This run uses the ASAP7 PDK with modified .lib files. The gates' delay, capacitance and power values were changed, so the results differ from those of the original ASAP7. The other PDK files (.lef, .gds, wire RC) are unchanged.

===== src/rtl/ref_pkg.sv =====
// Shared constants and state encoding for the DRAM refresh request timer.
// Default parameters live here so the top and the interval counter agree.
package ref_pkg;

   localparam int REF_PERIOD_DEF = 375;
   localparam int URG_DEBT_DEF   = 2;
   localparam int MAX_DEBT_DEF   = 7;
   localparam int DEBT_W         = 3;

   localparam logic [1:0] ST_IDLE = 2'd0;
   localparam logic [1:0] ST_PEND = 2'd1;
   localparam logic [1:0] ST_GAP  = 2'd2;

   typedef enum logic [1:0] {
      IDLE = ST_IDLE,
      PEND = ST_PEND,
      GAP  = ST_GAP
   } ref_state_e;

endpackage


===== src/rtl/ref_interval.sv =====
// Free-running refresh interval counter: counts 0..REF_PERIOD-1 and flags
// the wrap cycle with a one-cycle Tick.
module ref_interval
   import ref_pkg::*;
#(
   parameter int REF_PERIOD = REF_PERIOD_DEF
) (
   input  logic CLK,
   input  logic RST,
   output logic Tick
);

   localparam int IC_W = (REF_PERIOD > 1) ? $clog2(REF_PERIOD) : 1;
   localparam logic [IC_W-1:0] IC_LAST = IC_W'(REF_PERIOD - 1);

   logic [IC_W-1:0] r_ic;
   logic            w_wrap;

   assign w_wrap = (r_ic == IC_LAST);
   assign Tick   = w_wrap;

   always_ff @(posedge CLK) begin
      if (RST) begin
         r_ic <= '0;
      end else if (w_wrap) begin
         r_ic <= '0;
      end else begin
         r_ic <= r_ic + 1'b1;
      end
   end

endmodule


===== src/rtl/ram_refresh_timer.sv =====
// Refresh debt tracker driving RefReq/RefUrg into the RAM controller; one
// refresh retired per acknowledge edge, with a forced request-low gap.
//
//   state | meaning
//   ------+-----------------------------------------------------------
//   IDLE  | no refresh owed, requests low
//   PEND  | debt >= 1, RefReq high, RefUrg high when debt >= URG_DEBT
//   GAP   | ack seen, requests held low until RefAck drops
module ram_refresh_timer
   import ref_pkg::*;
#(
   parameter int REF_PERIOD = REF_PERIOD_DEF,
   parameter int URG_DEBT   = URG_DEBT_DEF,
   parameter int MAX_DEBT   = MAX_DEBT_DEF
) (
   input  logic              CLK,
   input  logic              RST,
   input  logic              RefAck,
   output logic              RefReq,
   output logic              RefUrg,
   output logic [DEBT_W-1:0] RefDebt,
   output logic              RefOverrun
);

   localparam logic [DEBT_W-1:0] URG_D = DEBT_W'(URG_DEBT);
   localparam logic [DEBT_W-1:0] MAX_D = DEBT_W'(MAX_DEBT);

   logic              w_tick;
   logic              w_ae;
   logic              w_ovr_set;
   logic [DEBT_W-1:0] w_debt_nxt;
   ref_state_e        w_state_nxt;

   logic              r_ack_prev;
   logic [DEBT_W-1:0] r_debt;
   ref_state_e        r_state;
   logic              r_req;
   logic              r_urg;
   logic              r_ovr;

   ref_interval #(
      .REF_PERIOD (REF_PERIOD)
   ) u_interval (
      .CLK  (CLK),
      .RST  (RST),
      .Tick (w_tick)
   );

   assign w_ae = RefAck & ~r_ack_prev;

   always_comb begin
      w_debt_nxt = r_debt;
      w_ovr_set  = 1'b0;
      if (w_tick && !w_ae) begin
         if (r_debt >= MAX_D) begin
            w_ovr_set = 1'b1;
         end else begin
            w_debt_nxt = r_debt + 1'b1;
         end
      end else if (w_ae && !w_tick && (r_debt != '0)) begin
         w_debt_nxt = r_debt - 1'b1;
      end
   end

   // Next state is taken from next debt so outputs move on the same edge.
   always_comb begin
      w_state_nxt = r_state;
      case (r_state)
         IDLE: if (w_debt_nxt != '0) w_state_nxt = PEND;
         PEND: if (w_ae) w_state_nxt = GAP;
         GAP:  if (!RefAck) w_state_nxt = (w_debt_nxt != '0) ? PEND : IDLE;
         default: w_state_nxt = IDLE;
      endcase
   end

   always_ff @(posedge CLK) begin
      if (RST) begin
         r_ack_prev <= 1'b0;
         r_debt     <= '0;
         r_state    <= IDLE;
         r_req      <= 1'b0;
         r_urg      <= 1'b0;
         r_ovr      <= 1'b0;
      end else begin
         r_ack_prev <= RefAck;
         r_debt     <= w_debt_nxt;
         r_state    <= w_state_nxt;
         r_req      <= (w_state_nxt == PEND);
         r_urg      <= (w_state_nxt == PEND) && (w_debt_nxt >= URG_D);
         r_ovr      <= r_ovr | w_ovr_set;
      end
   end

   assign RefReq     = r_req;
   assign RefUrg     = r_urg;
   assign RefDebt    = r_debt;
   assign RefOverrun = r_ovr;

endmodule


===== config.mk =====
export PLATFORM = asap7
export DESIGN_NAME = ram_refresh_timer
export DESIGN_NICKNAME = d
export VERILOG_FILES = /design/src/rtl/ref_pkg.sv /design/src/rtl/ref_interval.sv /design/src/rtl/ram_refresh_timer.sv
export SDC_FILE = /design/constraint.sdc
export NUM_CORES = 1
export LEC_CHECK = 0
export ABC_AREA = 1
export BC_NLDM_LIB_FILES = /design/modified/asap7sc7p5t_AO_RVT_FF_nldm_211120.lib /design/modified/asap7sc7p5t_INVBUF_RVT_FF_nldm_220122.lib /design/modified/asap7sc7p5t_OA_RVT_FF_nldm_211120.lib /design/modified/asap7sc7p5t_SIMPLE_RVT_FF_nldm_211120.lib /design/modified/asap7sc7p5t_SEQ_RVT_FF_nldm_220123.lib
export BUFFER_PORTS_ARGS = -buffer_cell BUFx2_ASAP7_75t_R
export CAP_MARGIN = 20
export CORE_ASPECT_RATIO = 0.9
export CORE_MARGIN = 0.75
export CORE_UTILIZATION = 50
export CORNER = BC
export DETAILED_ROUTE_END_ITERATION = 8
export GPL_TIMING_DRIVEN = 1
export MAX_ROUTING_LAYER = M5
export PLACE_DENSITY = 0.7
export SLEW_MARGIN = 20
export SYNTH_ARGS = -nofsm -noshare
export SYNTH_HDL_FRONTEND = slang
export SYNTH_SLANG_ARGS = --single-unit
export TNS_END_PERCENT = 50

===== constraint.sdc =====
# times in ps, capacitances in fF
create_clock -name CLK -period 490 [get_ports CLK]
set_clock_uncertainty 10 [all_clocks]
set_input_delay 98 -clock CLK [delete_from_list [all_inputs] [get_ports CLK]]
set_output_delay 98 -clock CLK [all_outputs]
set_load 2 [all_outputs]

===== asap7_excerpts/config.mk =====
# Excerpt of asap7/config.mk
# A value set with ?= is a default, which the design's own settings replace.
export DONT_USE_CELLS          = *x1p*_ASAP7* *xp*_ASAP7*
export DONT_USE_CELLS          += SDF* ICG*
export PLACE_DENSITY ?= 0.60
export MIN_ROUTING_LAYER       ?= M2
export MIN_CLK_ROUTING_LAYER   ?= M4
export MAX_ROUTING_LAYER       ?= M7

===== asap7_excerpts/tech.lef =====
# Excerpt of asap7/lef/asap7_tech_1x_201209.lef
LAYER M2
  TYPE ROUTING ;
  DIRECTION HORIZONTAL ;
  WIDTH 0.018 ;
  PITCH 0.045 0.036 ;
END M2
LAYER M3
  TYPE ROUTING ;
  DIRECTION VERTICAL ;
  PITCH 0.036 ;
  WIDTH 0.018 ;
END M3
LAYER M4
  TYPE ROUTING ;
  DIRECTION HORIZONTAL ;
  PITCH 0.048 ;
  WIDTH 0.024 ;
END M4
LAYER M5
  TYPE ROUTING ;
  DIRECTION VERTICAL ;
  PITCH 0.048 ;
  WIDTH 0.024 ;
END M5
LAYER M6
  TYPE ROUTING ;
  DIRECTION HORIZONTAL ;
  PITCH 0.064 ;
  WIDTH 0.032 ;
END M6
LAYER M7
  TYPE ROUTING ;
  DIRECTION VERTICAL ;
  PITCH 0.064 ;
  WIDTH 0.032 ;
  TYPE ROUTING ;
  DIRECTION VERTICAL ;
END M7
# Excerpt of asap7/lef/asap7sc7p5t_28_R_1x_220121a.lef
SITE asap7sc7p5t
  CLASS CORE ;
  SIZE 0.054 BY 0.270 ;
END asap7sc7p5t

===== asap7_excerpts/setRC.tcl =====
# Excerpt of asap7/setRC.tcl
# kohm/um and fF/um, for estimates until the routed wires are extracted.
set_layer_rc -layer M2 -resistance 4.62311E-02 -capacitance 1.84542E-01
set_layer_rc -layer M3 -resistance 3.63251E-02 -capacitance 1.53955E-01
set_layer_rc -layer M4 -resistance 2.03083E-02 -capacitance 1.89434E-01
set_layer_rc -layer M5 -resistance 1.93005E-02 -capacitance 1.71593E-01
set_layer_rc -layer M6 -resistance 1.18619E-02 -capacitance 1.76146E-01
set_layer_rc -layer M7 -resistance 1.25311E-02 -capacitance 1.47030E-01
set_wire_rc -signal -resistance 3.23151E-02 -capacitance 1.73323E-01
set_wire_rc -clock -resistance 5.13971E-02 -capacitance 1.44549E-01

===== asap7_excerpts/modified/cells.lib =====
/* modified .lib: these are not the original PDK's values */
/* Excerpt of the modified library that the flow read. Cells: for some kinds of gate, the type with
   the most total area after synthesis of run 1. Some cells of the worst setup path after synthesis
   of run 1 are included. Some of that path's arcs have their delay table, with only the index
   points near the path's slews and loads. Further tables are examples, with their first few index
   points only. All files have the units and conditions of the first. Other cells, attributes and
   tables are omitted. */
/* /design/modified/asap7sc7p5t_AO_RVT_FF_nldm_211120.lib (modified) */
library (asap7sc7p5t_AO_RVT_FF_nldm_211120) {
  delay_model : table_lookup;
  capacitive_load_unit (1,ff);
  leakage_power_unit : "1pW";
  time_unit : "1ps";
  voltage_unit : "1V";
  input_threshold_pct_fall : 50;
  input_threshold_pct_rise : 50;
  nom_voltage : 0.77;
  output_threshold_pct_fall : 50;
  output_threshold_pct_rise : 50;
  slew_lower_threshold_pct_fall : 10;
  slew_lower_threshold_pct_rise : 10;
  slew_upper_threshold_pct_fall : 90;
  slew_upper_threshold_pct_rise : 90;
  lu_table_template (delay_template_7x7_x1) {
    variable_1 : input_net_transition;
    variable_2 : total_output_net_capacitance;
  }
  cell (AOI21x1_ASAP7_75t_R) {
    area : 0.11664;
    leakage_power () {
      value : 159.161;
    }
    pin (Y) {
      direction : output;
      function : "(!A1 * !B) + (!A2 * !B)";
      max_capacitance : 23.04;
      timing () {
        related_pin : "A1";
        timing_sense : negative_unate;
        timing_type : combinational;
        cell_fall (delay_template_7x7_x1) {
          index_1 ("40, 80");
          index_2 ("0.36, 0.72, 1.44, 2.88");
          values ( \
            "12.9982, 14.8767, 18.2718, 23.9506", \
            "16.2555, 18.6169, 23.0077, 30.2689" \
          );
        }
      }
    }
    pin (A1) {
      direction : input;
      capacitance : 1.23979;
      rise_capacitance : 1.22328;
      fall_capacitance : 1.23979;
    }
    pin (A2) {
      direction : input;
      capacitance : 1.08977;
      rise_capacitance : 1.08884;
      fall_capacitance : 1.08977;
    }
    pin (B) {
      direction : input;
      capacitance : 1.24162;
      rise_capacitance : 1.24162;
      fall_capacitance : 1.23913;
    }
  }
}
/* /design/modified/asap7sc7p5t_INVBUF_RVT_FF_nldm_220122.lib (modified) */
library (asap7sc7p5t_INVBUF_RVT_FF_nldm_211120) {
  lu_table_template (delay_template_7x7_x1) {
    variable_1 : input_net_transition;
    variable_2 : total_output_net_capacitance;
  }
  power_lut_template (power_template_7x7_x1) {
    variable_1 : input_transition_time;
    variable_2 : total_output_net_capacitance;
  }
  cell (BUFx2_ASAP7_75t_R) {
    area : 0.0729;
    leakage_power () {
      value : 122.64;
    }
    pin (Y) {
      direction : output;
      function : "A";
      max_capacitance : 92.16;
      timing () {
        related_pin : "A";
        timing_sense : positive_unate;
        timing_type : combinational;
        cell_rise (delay_template_7x7_x1) {
          index_1 ("5, 10");
          index_2 ("1.44, 2.88");
          values ( \
            "21.4311, 25.2935", \
            "24.0062, 27.8588" \
          );
        }
      }
    }
    pin (A) {
      direction : input;
      capacitance : 0.571272;
      rise_capacitance : 0.571272;
      fall_capacitance : 0.570939;
    }
  }
  cell (INVx1_ASAP7_75t_R) {
    area : 0.04374;
    leakage_power () {
      value : 49.2505;
    }
    pin (Y) {
      direction : output;
      function : "!A";
      max_capacitance : 46.08;
      timing () {
        related_pin : "A";
        timing_sense : negative_unate;
        timing_type : combinational;
        cell_fall (delay_template_7x7_x1) {
          index_1 ("10, 20");
          index_2 ("2.88, 5.76, 11.52");
          values ( \
            "22.3983, 35.41, 61.5737", \
            "28.287, 41.8609, 67.8377" \
          );
        }
      }
      internal_power () {
        related_pin : "A";
        rise_power (power_template_7x7_x1) {
          index_1 ("5, 10");
          index_2 ("0.72, 1.44");
          values ( \
            "0.254466, 0.262076", \
            "0.245007, 0.249587" \
          );
        }
      }
    }
    pin (A) {
      direction : input;
      capacitance : 0.594833;
      rise_capacitance : 0.5948;
      fall_capacitance : 0.594833;
    }
  }
}
/* /design/modified/asap7sc7p5t_OA_RVT_FF_nldm_211120.lib (modified) */
library (asap7sc7p5t_OA_RVT_FF_nldm_211120) {
  lu_table_template (delay_template_7x7_x1) {
    variable_1 : input_net_transition;
    variable_2 : total_output_net_capacitance;
  }
  cell (OA21x2_ASAP7_75t_R) {
    area : 0.10206;
    leakage_power () {
      value : 208.372;
    }
    pin (Y) {
      direction : output;
      function : "(A1 * B) + (A2 * B)";
      max_capacitance : 92.16;
      timing () {
        related_pin : "A1";
        timing_sense : positive_unate;
        timing_type : combinational;
        cell_rise (delay_template_7x7_x1) {
          index_1 ("5, 10");
          index_2 ("1.44, 2.88, 5.76");
          values ( \
            "25.7216, 29.8833, 37.0119", \
            "28.125, 32.2877, 39.4108" \
          );
        }
      }
    }
    pin (A1) {
      direction : input;
      capacitance : 0.51942;
      rise_capacitance : 0.512501;
      fall_capacitance : 0.51942;
    }
    pin (A2) {
      direction : input;
      capacitance : 0.544732;
      rise_capacitance : 0.544732;
      fall_capacitance : 0.544674;
    }
    pin (B) {
      direction : input;
      capacitance : 0.53451;
      rise_capacitance : 0.53451;
      fall_capacitance : 0.528572;
    }
  }
}
/* /design/modified/asap7sc7p5t_SIMPLE_RVT_FF_nldm_211120.lib (modified) */
library (asap7sc7p5t_SIMPLE_RVT_FF_nldm_250407) {
  lu_table_template (delay_template_7x7) {
    variable_1 : input_net_transition;
    variable_2 : total_output_net_capacitance;
  }
  power_lut_template (power_template_7x7) {
    variable_1 : input_transition_time;
    variable_2 : total_output_net_capacitance;
  }
  cell (AND2x2_ASAP7_75t_R) {
    area : 0.08748;
    cell_leakage_power : 203.799;
    leakage_power () {
      value : 203.799;
    }
    pin (Y) {
      direction : output;
      function : "(A * B)";
      max_capacitance : 92.16;
    }
    pin (A) {
      direction : input;
      capacitance : 0.531595;
      rise_capacitance : 0.531595;
      fall_capacitance : 0.520982;
    }
    pin (B) {
      direction : input;
      capacitance : 0.54239;
      rise_capacitance : 0.541571;
      fall_capacitance : 0.54239;
    }
  }
  cell (AND2x4_ASAP7_75t_R) {
    area : 0.1458;
    pin (Y) {
      direction : output;
      function : "(A * B)";
      max_capacitance : 184.32;
      timing () {
        related_pin : "B";
        timing_sense : positive_unate;
        timing_type : combinational;
        cell_rise (delay_template_7x7) {
          index_1 ("5, 10, 20");
          index_2 ("2.88, 5.76");
          values ( \
            "17.702, 20.847", \
            "19.5379, 22.678", \
            "22.7865, 25.945" \
          );
        }
      }
    }
    pin (A) {
      direction : input;
      capacitance : 1.06059;
      rise_capacitance : 1.06059;
      fall_capacitance : 1.03934;
    }
    pin (B) {
      direction : input;
      capacitance : 1.02206;
      rise_capacitance : 1.02025;
      fall_capacitance : 1.02206;
    }
  }
  cell (NAND2x1_ASAP7_75t_R) {
    area : 0.08748;
    cell_leakage_power : 195.701;
    leakage_power () {
      value : 195.701;
    }
    pin (Y) {
      direction : output;
      function : "(!A) + (!B)";
      max_capacitance : 46.08;
    }
    pin (A) {
      direction : input;
      capacitance : 0.917133;
      rise_capacitance : 0.917133;
      fall_capacitance : 0.888513;
    }
    pin (B) {
      direction : input;
      capacitance : 0.918467;
      rise_capacitance : 0.917099;
      fall_capacitance : 0.918467;
    }
  }
  cell (NAND3x1_ASAP7_75t_R) {
    area : 0.16038;
    pin (Y) {
      direction : output;
      function : "(!A) + (!B) + (!C)";
      max_capacitance : 46.08;
      timing () {
        related_pin : "C";
        timing_sense : negative_unate;
        timing_type : combinational;
        cell_rise (delay_template_7x7) {
          index_1 ("10, 20, 40");
          index_2 ("0.72, 1.44");
          values ( \
            "18.003, 20.9642", \
            "22.8707, 25.8945", \
            "30.693, 34.5326" \
          );
        }
      }
    }
    pin (A) {
      direction : input;
      capacitance : 1.20758;
      rise_capacitance : 1.20383;
      fall_capacitance : 1.20758;
    }
    pin (B) {
      direction : input;
      capacitance : 1.17467;
      rise_capacitance : 1.17467;
      fall_capacitance : 1.13652;
    }
    pin (C) {
      direction : input;
      capacitance : 1.1334;
      rise_capacitance : 1.1334;
      fall_capacitance : 1.09115;
    }
  }
  cell (NOR2x1_ASAP7_75t_R) {
    area : 0.08748;
    cell_leakage_power : 68.3506;
    leakage_power () {
      value : 68.3506;
    }
    pin (Y) {
      direction : output;
      function : "(!A * !B)";
      max_capacitance : 46.08;
      timing () {
        related_pin : "B";
        timing_sense : negative_unate;
        timing_type : combinational;
        cell_rise (delay_template_7x7) {
          index_1 ("20, 40");
          index_2 ("0.72, 1.44");
          values ( \
            "12.1279, 15.8303", \
            "15.2782, 20.0907" \
          );
        }
      }
      internal_power () {
        related_pin : "B";
        rise_power (power_template_7x7) {
          index_1 ("5, 10");
          index_2 ("0.72, 1.44, 2.88");
          values ( \
            "0.891649, 0.912255, 0.928828", \
            "0.868739, 0.885827, 0.908347" \
          );
        }
      }
    }
    pin (A) {
      direction : input;
      capacitance : 1.03497;
      rise_capacitance : 1.00011;
      fall_capacitance : 1.03497;
    }
    pin (B) {
      direction : input;
      capacitance : 1.04898;
      rise_capacitance : 1.04898;
      fall_capacitance : 1.04712;
    }
  }
  cell (OR2x2_ASAP7_75t_R) {
    area : 0.08748;
    cell_leakage_power : 283.017;
    leakage_power () {
      value : 283.017;
    }
    pin (Y) {
      direction : output;
      function : "(A) + (B)";
      max_capacitance : 92.16;
      timing () {
        related_pin : "A";
        timing_sense : positive_unate;
        timing_type : combinational;
        cell_rise (delay_template_7x7) {
          index_1 ("5, 10");
          index_2 ("1.44, 2.88, 5.76");
          values ( \
            "15.8549, 18.4693, 23.0781", \
            "17.5873, 20.1949, 24.8123" \
          );
        }
      }
    }
    pin (A) {
      direction : input;
      capacitance : 0.665978;
      rise_capacitance : 0.651353;
      fall_capacitance : 0.665978;
    }
    pin (B) {
      direction : input;
      capacitance : 0.663569;
      rise_capacitance : 0.663569;
      fall_capacitance : 0.662906;
    }
  }
  cell (XOR2x2_ASAP7_75t_R) {
    area : 0.16038;
    cell_leakage_power : 421.112;
    leakage_power () {
      value : 421.112;
    }
    pin (Y) {
      direction : output;
      function : "(A * !B) + (!A * B)";
      max_capacitance : 92.16;
      timing () {
        related_pin : "A";
        timing_sense : non_unate;
        timing_type : combinational;
        cell_rise (delay_template_7x7) {
          index_1 ("5, 10");
          index_2 ("1.44, 2.88, 5.76");
          values ( \
            "31.6857, 35.2319, 41.2686", \
            "33.6984, 37.2503, 43.2857" \
          );
        }
      }
    }
    pin (A) {
      direction : input;
      capacitance : 1.01574;
      rise_capacitance : 0.937093;
      fall_capacitance : 1.01574;
    }
    pin (B) {
      direction : input;
      capacitance : 1.10337;
      rise_capacitance : 1.10337;
      fall_capacitance : 1.0967;
    }
  }
}
/* /design/modified/asap7sc7p5t_SEQ_RVT_FF_nldm_220123.lib (modified) */
library (asap7sc7p5t_SEQ_RVT_FF_nldm_220123) {
  lu_table_template (delay_template_7x7) {
    variable_1 : input_net_transition;
    variable_2 : total_output_net_capacitance;
  }
  power_lut_template (passive_power_template_7x1) {
    variable_1 : input_transition_time;
  }
  cell (DFFHQNx1_ASAP7_75t_R) {
    area : 0.2916;
    leakage_power () {
      value : 236.596;
    }
    pin (QN) {
      direction : output;
      function : "IQN";
      max_capacitance : 46.08;
      timing () {
        related_pin : "CLK";
        timing_sense : non_unate;
        timing_type : rising_edge;
        cell_rise (delay_template_7x7) {
          index_1 ("5, 10");
          index_2 ("0.72, 1.44");
          values ( \
            "39.4932, 43.3909", \
            "41.3335, 45.1846" \
          );
        }
      }
    }
    pin (CLK) {
      direction : input;
      capacitance : 0.568991;
      rise_capacitance : 0.564019;
      fall_capacitance : 0.568991;
      internal_power () {
        when : "(!D * !QN)";
        fall_power (passive_power_template_7x1) {
          index_1 ("5, 10");
          values ( \
            "0.82483, 0.818172" \
          );
        }
      }
    }
    pin (D) {
      direction : input;
      capacitance : 0.677272;
      rise_capacitance : 0.677272;
      fall_capacitance : 0.674989;
    }
    ff (IQN,IQNN) {
      clocked_on : "CLK";
      next_state : "!D";
    }
  }
}

# results with the modified .lib
Yosys cells after proc, flatten, opt, wreduce, memory -nomap -nowiden
Cells that the tools add are included. W data, S select, Z words.

Logic and storage cells: 39. Flip-flop bits (word level): 18. RAM bits: 0. Bits in latches: 0. Output and inout bits: 6. Memories kept: 0. Bits in read-only memories: 0. Input port bits: 3.

Reduce and logical (&&, ||, !) cells: 10. Add/subtract/negate cells: 3. $mul: 0. Muxes and demuxes: 10. Divide/modulo/power cells: 0. Shift-type cells: 0. Eq/ne operators: 4. Magnitude comparators: 2. Bitwise logic cells: 3.

Operators by type and width (count): $add A9 B1 Y9 const B (1); $eq A9 B9 Y1 const B (1); $mux W3 (3); $mux W2 (3); $pmux W2 S3 (1); $reduce_bool A3 Y1 (2); $eq A2 B1 Y1 const B (2); $logic_and A1 B1 Y1 (4); $add A3 B1 Y3 const B (1); $ge A3 B2 Y1 const B (1); $ge A3 B3 Y1 const B (1); $mux W1 (3); $sub A3 B1 Y3 const B (1); $eq A2 B2 Y1 const B (1); $logic_not A1 Y1 (2); $logic_not A2 Y1 (1); $reduce_or A2 Y1 (1); $and A1 B1 Y1 (1); $not A1 Y1 (1); $or A1 B1 Y1 (1).

Depth between registers and ports, before layout
Gate-level depths: netlist of run 1.

Word-level depth: 12. Mapped depth: 10. Gate-level depth less buffers: 10.

Cells and area by module
A second synthesis of run 1 with hierarchy kept.

Cells, all modules: 116. Area, all modules: 14.828 um^2.

Modules (own cells, without submodules): ref_interval (area an instance 7.509 um^2, instances 1, seq. area each 2.624 um^2, cells each 58); ram_refresh_timer (area an instance 7.319 um^2, instances 1, seq. area each 2.333 um^2, cells each 58).

Least setup slack after synthesis of run 1
OpenSTA, ideal clock, no wires.

Kind: input -> register. Start point: input port RefAck. End point: register r_req (netlist: RefReq). Setup time: 16.0 ps. Slack: 190.7 ps. Data required time: 464.0 ps. Stages on the path: 9. Arrival: 273.4 ps. Buffers on the path: 0. Cell sequence: AND2x4 INVx1 AOI21x1 AOI21x1 NOR2x1 NOR2x1 NAND3x1 AOI21x1 NOR2x1.

Cells in the longest elaborated chain, start to end: 10. Elaborated cells on any way between the ends: 14. Those cells by class: 1 x eq/ne; 7 x mux; 1 x bitwise; 5 x reduce/logical.

RTL lines: start: declaration (line ram_refresh_timer.sv:18) `input logic RefAck,`; $and A1 B1 Y1 (line ram_refresh_timer.sv:49) `assign w_ae = RefAck & ~r_ack_prev;`; $logic_and A1 B1 Y1 (2 in a row) (line ram_refresh_timer.sv:60) `end else if (w_ae && !w_tick && (r_debt != '0)) begin`; $mux W3 (line ram_refresh_timer.sv:60); $mux W3 (line ram_refresh_timer.sv:54) `if (w_tick && !w_ae) begin`; $reduce_bool A3 Y1 (line ram_refresh_timer.sv:69, ram_refresh_timer.sv:71); $mux W1 (line ram_refresh_timer.sv:71) `GAP: if (!RefAck) w_state_nxt = (w_debt_nxt != '0) ? PEND : IDLE;`; $mux W2 (line ram_refresh_timer.sv:71); $pmux W2 S3 * (line ram_refresh_timer.sv:68) `case (r_state)`; $eq A2 B1 Y1 * (line ram_refresh_timer.sv:88) `r_req <= (w_state_nxt == PEND);`; end signal: assignment (line ram_refresh_timer.sv:88); end: declaration (line ram_refresh_timer.sv:37) `logic r_req;`.

Mark *: on every way between the ends. The rest lies on a longest branch, timed or not. A chain may end at the register's enable or synchronous reset.

Worst setup path in the final report of run 1
Start point: register r_debt[0] (netlist: RefDebt[0]). End point: output port RefDebt[0].

RTL lines: start: declaration (line ram_refresh_timer.sv:35) `logic [DEBT_W-1:0] r_debt;`; start signal: assignment (line ram_refresh_timer.sv:86) `r_debt <= w_debt_nxt;`; end: declaration (line ram_refresh_timer.sv:21) `output logic [DEBT_W-1:0] RefDebt,`.

No word-level cell between the ends.

Use of the excerpt's cells after synthesis of run 1
Instances and area: DFFHQNx1 (count 17, total area 4.957 um^2); NOR2x1 (count 17, total area 1.487 um^2); INVx1 (count 19, total area 0.831 um^2); NAND2x1 (count 9, total area 0.787 um^2); AND2x2 (count 8, total area 0.700 um^2); AOI21x1 (count 6, total area 0.700 um^2); OA21x2 (count 4, total area 0.408 um^2); NAND3x1 (count 2, total area 0.321 um^2); XOR2x2 (count 1, total area 0.160 um^2); AND2x4 (count 1, total area 0.146 um^2); OR2x2 (count 1, total area 0.087 um^2); BUFx2 (count 1, total area 0.073 um^2); types not in the excerpt (11) (count 27, total area 3.062 um^2); all cells (count 113, total area 13.720 um^2).

Slew, load and delay along the worst setup path after synthesis of run 1
OpenSTA, ideal clock, no wires.

Kind: input -> register. Arrival at the input port: 98.0 ps.

Arcs: AND2x4 (timing arc B to Y, transitions rise to rise, input transition 0.0 ps, fanout 3, output load 3.81 fF, cell delay 16.9 ps, arrival at the output 114.9 ps); INVx1 (timing arc A to Y, transitions rise to fall, input transition 12.4 ps, fanout 3, output load 2.88 fF, cell delay 23.8 ps, arrival at the output 138.7 ps); AOI21x1 (timing arc B to Y, transitions fall to rise, input transition 32.6 ps, fanout 4, output load 4.25 fF, cell delay 31.1 ps, arrival at the output 169.8 ps); AOI21x1 (timing arc A1 to Y, transitions rise to fall, input transition 42.5 ps, fanout 1, output load 1.05 fF, cell delay 16.7 ps, arrival at the output 186.4 ps); NOR2x1 (timing arc B to Y, transitions fall to rise, input transition 20.4 ps, fanout 1, output load 1.05 fF, cell delay 13.9 ps, arrival at the output 200.3 ps); NOR2x1 (timing arc B to Y, transitions rise to fall, input transition 17.9 ps, fanout 2, output load 2.14 fF, cell delay 17.1 ps, arrival at the output 217.5 ps); NAND3x1 (timing arc C to Y, transitions fall to rise, input transition 26.2 ps, fanout 1, output load 1.09 fF, cell delay 27.0 ps, arrival at the output 244.4 ps); AOI21x1 (timing arc A2 to Y, transitions rise to fall, input transition 28.9 ps, fanout 2, output load 2.41 fF, cell delay 16.6 ps, arrival at the output 261.0 ps); NOR2x1 (timing arc B to Y, transitions fall to rise, input transition 22.6 ps, fanout 1, output load 0.68 fF, cell delay 12.3 ps, arrival at the output 273.4 ps).

Arrival: 273.4 ps. Data required time: 464.0 ps. Slack: 190.7 ps.

# results with the modified .lib
==> summary.md, run 1 <==
| Metric | Value |
|---|---|
| IO Port Bufs | `8` |
| CTS H-Tree Depth | `1` |
| Share of layout cells above drive strength 1 | `29.8%` |
| Initial DRC Count | `16` |
| Hold Slack | `53.5 ps` |
| Aggregate negative setup slack | `0 ps` |
| Worst-margin pin slew | `57.8 ps` |
| Sequential cell area fraction in the yosys report | `36.1%` |
| ANT nets after route | `0` |
| Tcrit/Tclk final | `59.3%` |
| Area occupied by multi-input gates | `7.42 sq um` |
| Row count | `18` |
| RePlAce Congestion | `0.481` |
| Longest Clk Path Bufs | `2` |
| Tmin final | `290 ps` |
| # IOs | `9` |
| RSZ-0062 raised after global routing | `no` |
| Die width | `7.02 microns` |
| Syn_nets | `116` |
| FF/Latch Area | `4.96 sq um` |
| DRC viols | `0` |
| Worst path arrival time | `182 ps` |
| Crit. End Element | `primary output` |
| Gate count after technology mapping | `113` |
| Total number of vias | `839` |
| Synthesized area | `13.7 sq um` |
| Final hold viol count | `0` |
| Root Driver | `BUFx2` |
| Clock Latency Late Sink | `58 ps` |
| Fin. max-slew vios | `0` |
| Number of global-route vias before repair | `822` |
| Post-Route WL | `175 microns` |
| Max IR drop VDD | `2600 uV` |
| Fillers | `147` |
| Vias per cell | `5.24` |
| Post-CTS Setup Bufs | `0` |
| Worst path buffer plus inverter count | `2` |
| Leak | `17.5 nW` |
| Critical-path maximum fanout | `4` |
| DR WL/cell | `1.09 microns` |
| Die area | `45.4 sq um` |
| Design area | `15.6 sq um` |
| CTS buffer count | `3` |
| Post-CTS sizing | `0` |
| HPWL after DPL | `146 microns` |
| ANT cells | `0` |
| Core area | `26.8 sq um` |
| Die Ht | `6.47 microns` |
| Synth-to-Final Area Change | `13.5%` |
| First-pass DRT Iterations | `2` |
| Largest net degree at the start of global routing | `10` |
| Max-cap viol count | `0` |
| M3 WL | `77 microns` |
| Status | `complete, no violations` |
| Reg2Reg Depth | `9` |
| Data required time of the worst path | `382 ps` |
| Post-layout util | `58.2%` |
| Worst hold path class | `reg2reg` |
| CTS hold repair buffers | `0` |
| Clock transition at path regs | `39 ps` |
| TritonCTS clock tree | `built` |
| Cell Area, Placed | `15.3 sq um` |
| First-pass GRT wire length | `320 microns` |
| Nets@finish | `128` |
| FMAX | `3.44 GHz` |
| Reg2reg setup slack | `206 ps` |
| Startpoint class of the critical path | `flop` |
| Setup violations, final | `0` |
| WS Path Type | `reg2out` |
| Grt ovf | `0` |
| Synthesized area per cell | `0.121 sq um` |
| Initial core utilization | `51.3%` |
| Yosys cell types | `23` |
| Cell area power density | `6660 nW/um^2` |
| Synth warn | `1` |
| CTS sink cnt | `17` |
| Slowest CP cell | `DFFHQNx1` |
| M4 wire length | `12 microns` |
| Max incr delay on CP | `71 ps` |
| Critical path depth | `2` |
| CP cell instances | `INVx6 -> BUFx2` |
| #FFs+latches synth | `17` |
| Depth of the worst hold-timing path | `2` |
| Top delay family on crit path | `flip-flops` |
| M2 WL | `81 microns` |
| Total track usage | `7.28%` |
| Slew margin rel. | `81.9%` |
==> flip-flops by register name, indices dropped and copies added, names as in the netlist <==
| name | flops |
|---|---|
| RefDebt | 3 |
| RefOverrun | 1 |
| RefReq | 1 |
| RefUrg | 1 |
| r_ack_prev | 1 |
| r_state | 1 |
| u_interval.r_ic | 9 |
==> final timing paths <==
| check | from | endpoint |
|---|---|---|
| worst min register to register | u_interval.r_ic[5]$_SDFF_PP0_ | u_interval.r_ic[5]$_SDFF_PP0_ |
| worst min-delay path | u_interval.r_ic[5]$_SDFF_PP0_ | u_interval.r_ic[5]$_SDFF_PP0_ |
| worst max register to register | u_interval.r_ic[0]$_SDFF_PP0_ | RefUrg$_SDFF_PP0_ |
| worst max-delay path | RefDebt[0]$_SDFF_PP0_ | RefDebt[0] |
==> power by group <==
| group | internal, W | switching [W] | total, W | leakage, nW |
|---|---|---|---|---|
| Combinational | 0.00000328 | 0.00000346 | 0.00000676 | 12.8 |
| Clock | 0.0000183 | 0.0000177 | 0.0000361 | 0.245 |
| Sequential | 0.0000598 | 0.00000110 | 0.0000609 | 4.37 |
| Total | 0.0000814 | 0.0000223 | 0.000104 | 17.5 |
==> layer usage <==
metal | vias up | share of wire [%] | track usage (%)
M1 | 365 | - | -
M2 | 437 | 46 | 13.0
M3 | 30 | 44 | 9.81
M4 | 7 | 6.9 | 1.92
M5 | 0 | 1.7 | 2.80
M6 | 0 | 0 | -
M7 | - | 0 | -
==> Yosys cell counts (all sizes together) <==
library cell	number	area [sq um]
AND3	8	0.700
NOR3	3	0.612
XOR2	1	0.160
OAI21	1	0.117
INV	24	1.27
OA21	4	0.408
AO21	5	0.437
NOR2	19	1.78
NAND3	2	0.321
DFFHQN	17	4.96
AOI21	6	0.700
BUF	1	0.0729
NAND2	11	1.08
OR2	1	0.0875
AND2	9	0.846
AOI211	1	0.175
==> cells by family (layout without fill, tap and decap cells) <==
logic type / after synthesis / in the layout / synth area share (%)
AOI/OAI and AO/OA: 17 / 17 / 13.4
xor gates and xnor gates: 1 / 1 / 1.17
buffers and inverters: 25 / 36 / 9.78
DFF: 17 / 17 / 36.1
and+or+nand+nor: 53 / 53 / 39.5
==> final cells by class <==
cell class	instances	area share (%)
clock buffers	4	1.87
repair buffers	8	3.75
flip-flops and latches	17	31.8
inverters	24	8.15
well taps	36	6.74
multi-input cells	71	47.7
==> tightest hold or removal path: stages (launching register included) <==
cell and delay (ps):
DFFHQNx1 53, NAND2x1 11, AND3x1 16
==> per-stage QoR <==
stage                     power [W]  setup slack [ps]  instances
final                      0.000104               200        160
after global routing       0.000107               192        160
after CTS                  0.000104               198        160
after floorplan           0.0000691               191        113
after global placement    0.0000698               160        156
after detailed placement  0.0000699               157        156
==> cells in the final DEF (no fill, tap or decap), types with 4 or more instances in the layout <==
cell type,count
DFFHQNx1,17
AOI21x1,6
AND3x1,8
INVx1,19
NOR2x1,17
OA21x2,4
NAND2x1,9
BUFx2,12
AND2x2,8
AO21x1,5
(Power assumes the default switching activity.)
==> inputs of run 2 (changes only) <==
==> constraint.sdc (replaced) <==
# times in ps, capacitances in fF
create_clock -name CLK -period 280 [get_ports CLK]
set_clock_uncertainty 10 [all_clocks]
set_input_delay 56 -clock CLK [delete_from_list [all_inputs] [get_ports CLK]]
set_output_delay 56 -clock CLK [all_outputs]
set_load 2 [all_outputs]
# results with the modified .lib
==> summary.md, run 2 (synthesis gave the netlist of run 1 again) <==
| Metric | Value |
|---|---|
| Status | `complete, no violations` |
| Synth-to-Final Area Change | `19.2%` |
| RePlAce Congestion | `0.511` |
| DR WL/cell | `1.23 microns` |
| ANT cells | `0` |
| Nets@finish | `136` |
| Core area | `26.8 sq um` |
| IO Port Bufs | `8` |
| Critical-path maximum fanout | `4` |
| M3 WL | `94 microns` |
| DRC viols | `0` |
| Share of layout cells above drive strength 1 | `36.4%` |
| CTS H-Tree Depth | `1` |
| Initial core utilization | `51.3%` |
| CTS sink cnt | `17` |
| Grt ovf | `0` |
| Die width | `7.02 microns` |
| M4 wire length | `10 microns` |
| # IOs | `9` |
| Max-cap viol count | `0` |
| HPWL after DPL | `160 microns` |
| Largest reg by FF count | `u_interval.r_ic` |
| Total track usage | `8.25%` |
| Worst hold path class | `in2reg` |
| Final hold viol count | `0` |
| Startpoint class of the critical path | `flop` |
| Tcrit/Tclk final | `99.1%` |
| Leak | `19.1 nW` |
| Total number of vias | `877` |
| Number of global-route vias before repair | `900` |
| First-pass GRT wire length | `354 microns` |
| Post-Route WL | `206 microns` |
| Slew margin rel. | `85.4%` |
| Worst-margin pin slew | `46.6 ps` |
| Worst path arrival time | `314 ps` |
| Die area | `45.4 sq um` |
| TritonCTS clock tree | `built` |
| Total design power | `0.000185 W` |
| Initial DRC Count | `12` |
| Crit. Startpoint | `u_interval.r_ic[6]$_SDFF_PP0_` |
| Crit. End Element | `flop` |
| Row count | `18` |
| Data required time of the worst path | `316 ps` |
| Longest Clk Path Bufs | `2` |
| Fin. max-slew vios | `0` |
| Max IR drop VDD | `5630 uV` |
| Root Driver | `BUFx2` |
| CTS buffer count | `3` |
| Clock transition at path regs | `42 ps` |
| Tmin final | `277 ps` |
| R2r startpoint | `u_interval.r_ic[6]$_SDFF_PP0_` |
| Inst Count DP | `161` |
| First-pass DRT Iterations | `2` |
| Max FFs per register | `9` |
| FMAX | `3.60 GHz` |
| RSZ-0062 raised after global routing | `yes` |
| Min-Delay Startpoint | `RefAck` |
| Setup violations, final | `0` |
| WS Path Type | `reg2reg` |
| Largest net degree at the start of global routing | `11` |
| Most frequent cells in the layout | `DFFHQNx1, INVx1, NOR2x1, BUFx2` |
| Cell area power density | `11300 nW/um^2` |
| Die Ht | `6.47 microns` |
| Vias per cell | `5.22` |
| Clock Latency Late Sink | `61 ps` |
| Layout Cells excl Fill | `168` |
| M2 WL | `93 microns` |
| Post-layout util | `61.1%` |
| ANT nets after route | `0` |
-- run 2: changes by cell type in the layout (fill, tap and decap cells not counted), sizes merged --
| cell | change |
|---|---|
| BUF | +7 |
| INV | +1 |
-- run 2: through the flow --
stage          hold slack (ps)  cell area (sq um)  TNS (ps)  setup slack, ps
5_1_grt                   13.0               16.4     -15.8            -8.93
4_1_cts                   14.7               16.1         0            0.133
3_5_place_dp              49.6               15.7     -3.75            -1.94
3_3_place_gp              48.7               15.7         0             1.29
2_1_floorplan             47.3               13.7         0             14.8
6_report                  15.4               16.4         0             2.55
-- run 2: cell type report --
type                    count  area (sq um)
repair buffers             16          1.28
flip-flops and latches     17          4.96
fillers                   162          10.4
well taps                  36          1.05
clock buffers               3         0.219
multi-input cells          71          7.48
inverters                  24          1.30
clock inverters             1        0.0729
-- run 2: worst paths after layout --
kind                              endpoint  slack, ps  cells past startpoint
min                  r_ack_prev$_SDFF_PP0_         15                      3
max reg2reg              RefUrg$_SDFF_PP0_          3                     10
max                      RefUrg$_SDFF_PP0_          3                     10
min reg2reg  u_interval.r_ic[5]$_SDFF_PP0_         52                      2
-- run 2: routing by layer --
layer  vias to the layer above  part of all wire (%)  GRT usage [%]
M1                         381                     -              -
M2                         463                    45           13.9
M3                          26                    46           11.3
M4                           7                   4.9           2.10
M5                           0                   3.9           3.96
M6                           0                     0              -
M7                           -                     0              -
-- run 2: power by group --
group / switching (W) / internal, W / total (W)
combinational: 0.00000694 / 0.00000884 / 0.0000158
sequential: 0.00000165 / 0.000105 / 0.000106
clock: 0.0000340 / 0.0000283 / 0.0000624
total: 0.0000426 / 0.000142 / 0.000185
-- run 2: timing repair --
action,4_1_cts,5_1_grt
gates resized for setup,1,2
setup buffers,1,2
setup endpoints to repair,2,3
pin swaps,0,6
hold buffers,0,0
-- run 2: worst max-delay path, stage by stage (launching register included) --
cell and delay, ps:
DFFHQNx1 61, INVx2 18, NAND2x1 20, NOR2x1 16
AOI21x1 26, NAND3x1 15, NAND2x1 19, AOI21x1 19
NAND3x1 27, AOI21x1 17, NOR3x1 14
==> inputs of run 3 (changes only) <==
==> constraint.sdc (replaced) <==
# times in ps, capacitances in fF
create_clock -name CLK -period 350 [get_ports CLK]
set_clock_uncertainty 10 [all_clocks]
set_input_delay 70 -clock CLK [delete_from_list [all_inputs] [get_ports CLK]]
set_output_delay 70 -clock CLK [all_outputs]
set_load 2 [all_outputs]
# results with the modified .lib
==> summary.md, run 3 (synthesis gave the netlist of run 1 again) <==
| Metric | Value |
|---|---|
| Data required time of the worst path | `388 ps` |
| First-pass DRT Iterations | `2` |
| Crit. Startpoint | `u_interval.r_ic[0]$_SDFF_PP0_` |
| Post-layout util | `58.3%` |
| Fin. max-slew vios | `0` |
| Most common cell after layout, fill and taps aside | `INVx1` |
| R2r startpoint | `u_interval.r_ic[0]$_SDFF_PP0_` |
| Largest net degree at the start of global routing | `12` |
| WS Path Type | `reg2reg` |
| Total design power | `0.000148 W` |
| Register share of total power | `57.9%` |
| Die area | `45.4 sq um` |
| P_int | `0.000113 W` |
| Inst Count DP | `156` |
| Gate power share | `6.4%` |
| RePlAce Congestion | `0.481` |
| Most frequent cells in the layout | `INVx1, DFFHQNx1, NOR2x1, BUFx2, NAND2x1` |
| Max-cap viol count | `0` |
| Total number of vias | `804` |
| Die width | `7.02 microns` |
| Grt ovf | `0` |
| Final hold viol count | `0` |
| Hold EP | `r_ack_prev$_SDFF_PP0_` |
| Vias per cell | `5.03` |
| Min setup slack post-route | `64.5 ps` |
| Min-Delay Startpoint | `RefAck` |
| CTS sink cnt | `17` |
| Most frequent CP cell | `NOR2x1` |
| Worst path arrival time | `323 ps` |
| Status | `complete, no violations` |
| Depth of the worst hold-timing path | `3` |
| ANT nets after route | `0` |
| Clock Latency Late Sink | `61 ps` |
| M2 WL | `83 microns` |
| DRC viols | `0` |
| Largest reg by FF count | `u_interval.r_ic` |
| Cell area power density | `9460 nW/um^2` |
| Max incr delay on CP | `66 ps` |
| Clock power frac | `35.7%` |
| Setup WS pre-CTS | `44.7 ps` |
| ANT cells | `0` |
| Slew margin rel. | `81.3%` |
| Worst hold path class | `in2reg` |
| Initial DRC Count | `9` |
| Number of global-route vias before repair | `808` |
| Reg2Reg Depth | `8` |
| CTS buffer count | `3` |
| CTS hold repair buffers | `0` |
| Share of layout cells above drive strength 1 | `29.8%` |
| # IOs | `9` |
| P_sw | `0.0000345 W` |
| Max FFs per register | `9` |
| Longest Clk Path Bufs | `2` |
| CTS H-Tree Depth | `1` |
| DR WL/cell | `1.10 microns` |
| Startpoint class of the critical path | `flop` |
| Tcrit/Tclk final | `81.6%` |
| Post-Route WL | `176 microns` |
| Total track usage | `7.20%` |
| CP cell instances | `INVx4 -> NOR2x2 -> NAND2x2 -> NOR2x1 -> NOR2x1 -> INVx1 -> NOR2x1 -> OA21x2` |
| Post-CTS Setup Bufs | `0` |
| Aggregate negative setup slack | `0 ps` |
| First-pass GRT wire length | `312 microns` |
| IO Port Bufs | `8` |
| Core area | `26.8 sq um` |
| Nets@finish | `128` |
| Worst-margin pin slew | `59.8 ps` |
| Reg2reg end | `u_interval.r_ic[7]$_SDFF_PP0_` |
| Worst path buffer plus inverter count | `2` |
| FMAX | `3.50 GHz` |
| Clock transition at path regs | `46 ps` |
| HPWL after DPL | `147 microns` |
| Initial core utilization | `51.3%` |
| RSZ-0062 raised after global routing | `no` |
| Setup violations, final | `0` |
| Sw Ratio | `23.4%` |
| Layout Cells excl Fill | `160` |
| Die Ht | `6.47 microns` |
| Max IR drop VDD | `6790 uV` |
| M3 WL | `80 microns` |
| Row count | `18` |
| Synth-to-Final Area Change | `13.7%` |
| Tmin final | `285 ps` |
| Leak | `17.5 nW` |
| Post-CTS sizing | `0` |
| Crit. End Element | `flop` |
| TritonCTS clock tree | `built` |
| Reg2reg setup slack | `65 ps` |
| Top delay family on crit path | `simple AND/OR/NAND/NOR gates` |
| Critical-path maximum fanout | `7` |
| M4 wire length | `10 microns` |
| Root Driver | `BUFx2` |
| Slowest CP cell | `DFFHQNx1` |
-- run 3: cell types whose count changed in the layout (fill, tap and decap cells not counted), sizes merged --
cell | before | now
BUF | 19 | 11
-- run 3: cell type report --
type / instances / area, sq um
clock buffers: 3 / 0.219
clock inverters: 1 / 0.102
fillers: 145 / 11.2
inverters: 24 / 1.27
multi-input cells: 71 / 7.42
flip-flops and latches: 17 / 4.96
well taps: 36 / 1.05
repair buffers: 8 / 0.583
-- run 3: tightest hold or removal path: stages --
cell	delay [ps]
BUFx2	19
INVx1	15
NOR2x1	12
-- run 3: worst max path at each step --
stage	cells after the start	endpoint
after floorplan	9	RefReq$_SDFF_PP0_
after global placement	10	RefReq$_SDFF_PP0_
after detailed placement	10	RefReq$_SDFF_PP0_
after CTS	8	u_interval.r_ic[7]$_SDFF_PP0_
after global routing	7	u_interval.r_ic[7]$_SDFF_PP0_
final	8	u_interval.r_ic[7]$_SDFF_PP0_
-- run 3: power groups by stage --
stage / clock network, W / logic, W / registers [W]
floorplan: 0 / 0.00000848 / 0.0000883
global placement: 0 / 0.00000939 / 0.0000883
detailed placement: 0 / 0.00000945 / 0.0000884
CTS: 0.0000538 / 0.00000947 / 0.0000856
global route: 0.0000561 / 0.00000998 / 0.0000858
finish: 0.0000527 / 0.00000943 / 0.0000855
-- run 3: per-stage QoR --
stage	instance area [sq um]	hold WS [ps]
floorplan	13.7	47.3
global placement	15.3	48.6
detailed placement	15.3	49.4
CTS	15.6	27.7
global route	15.6	27.8
finish	15.6	27.8
-- run 3: routing by layer --
metal | vias to the layer above | track usage, % | share of wire, %
M1 | 365 | - | -
M2 | 414 | 12.5 | 47
M3 | 21 | 10.3 | 45
M4 | 4 | 3.02 | 5.7
M5 | 0 | 1.25 | 1.1
M6 | 0 | - | 0
M7 | - | - | 0
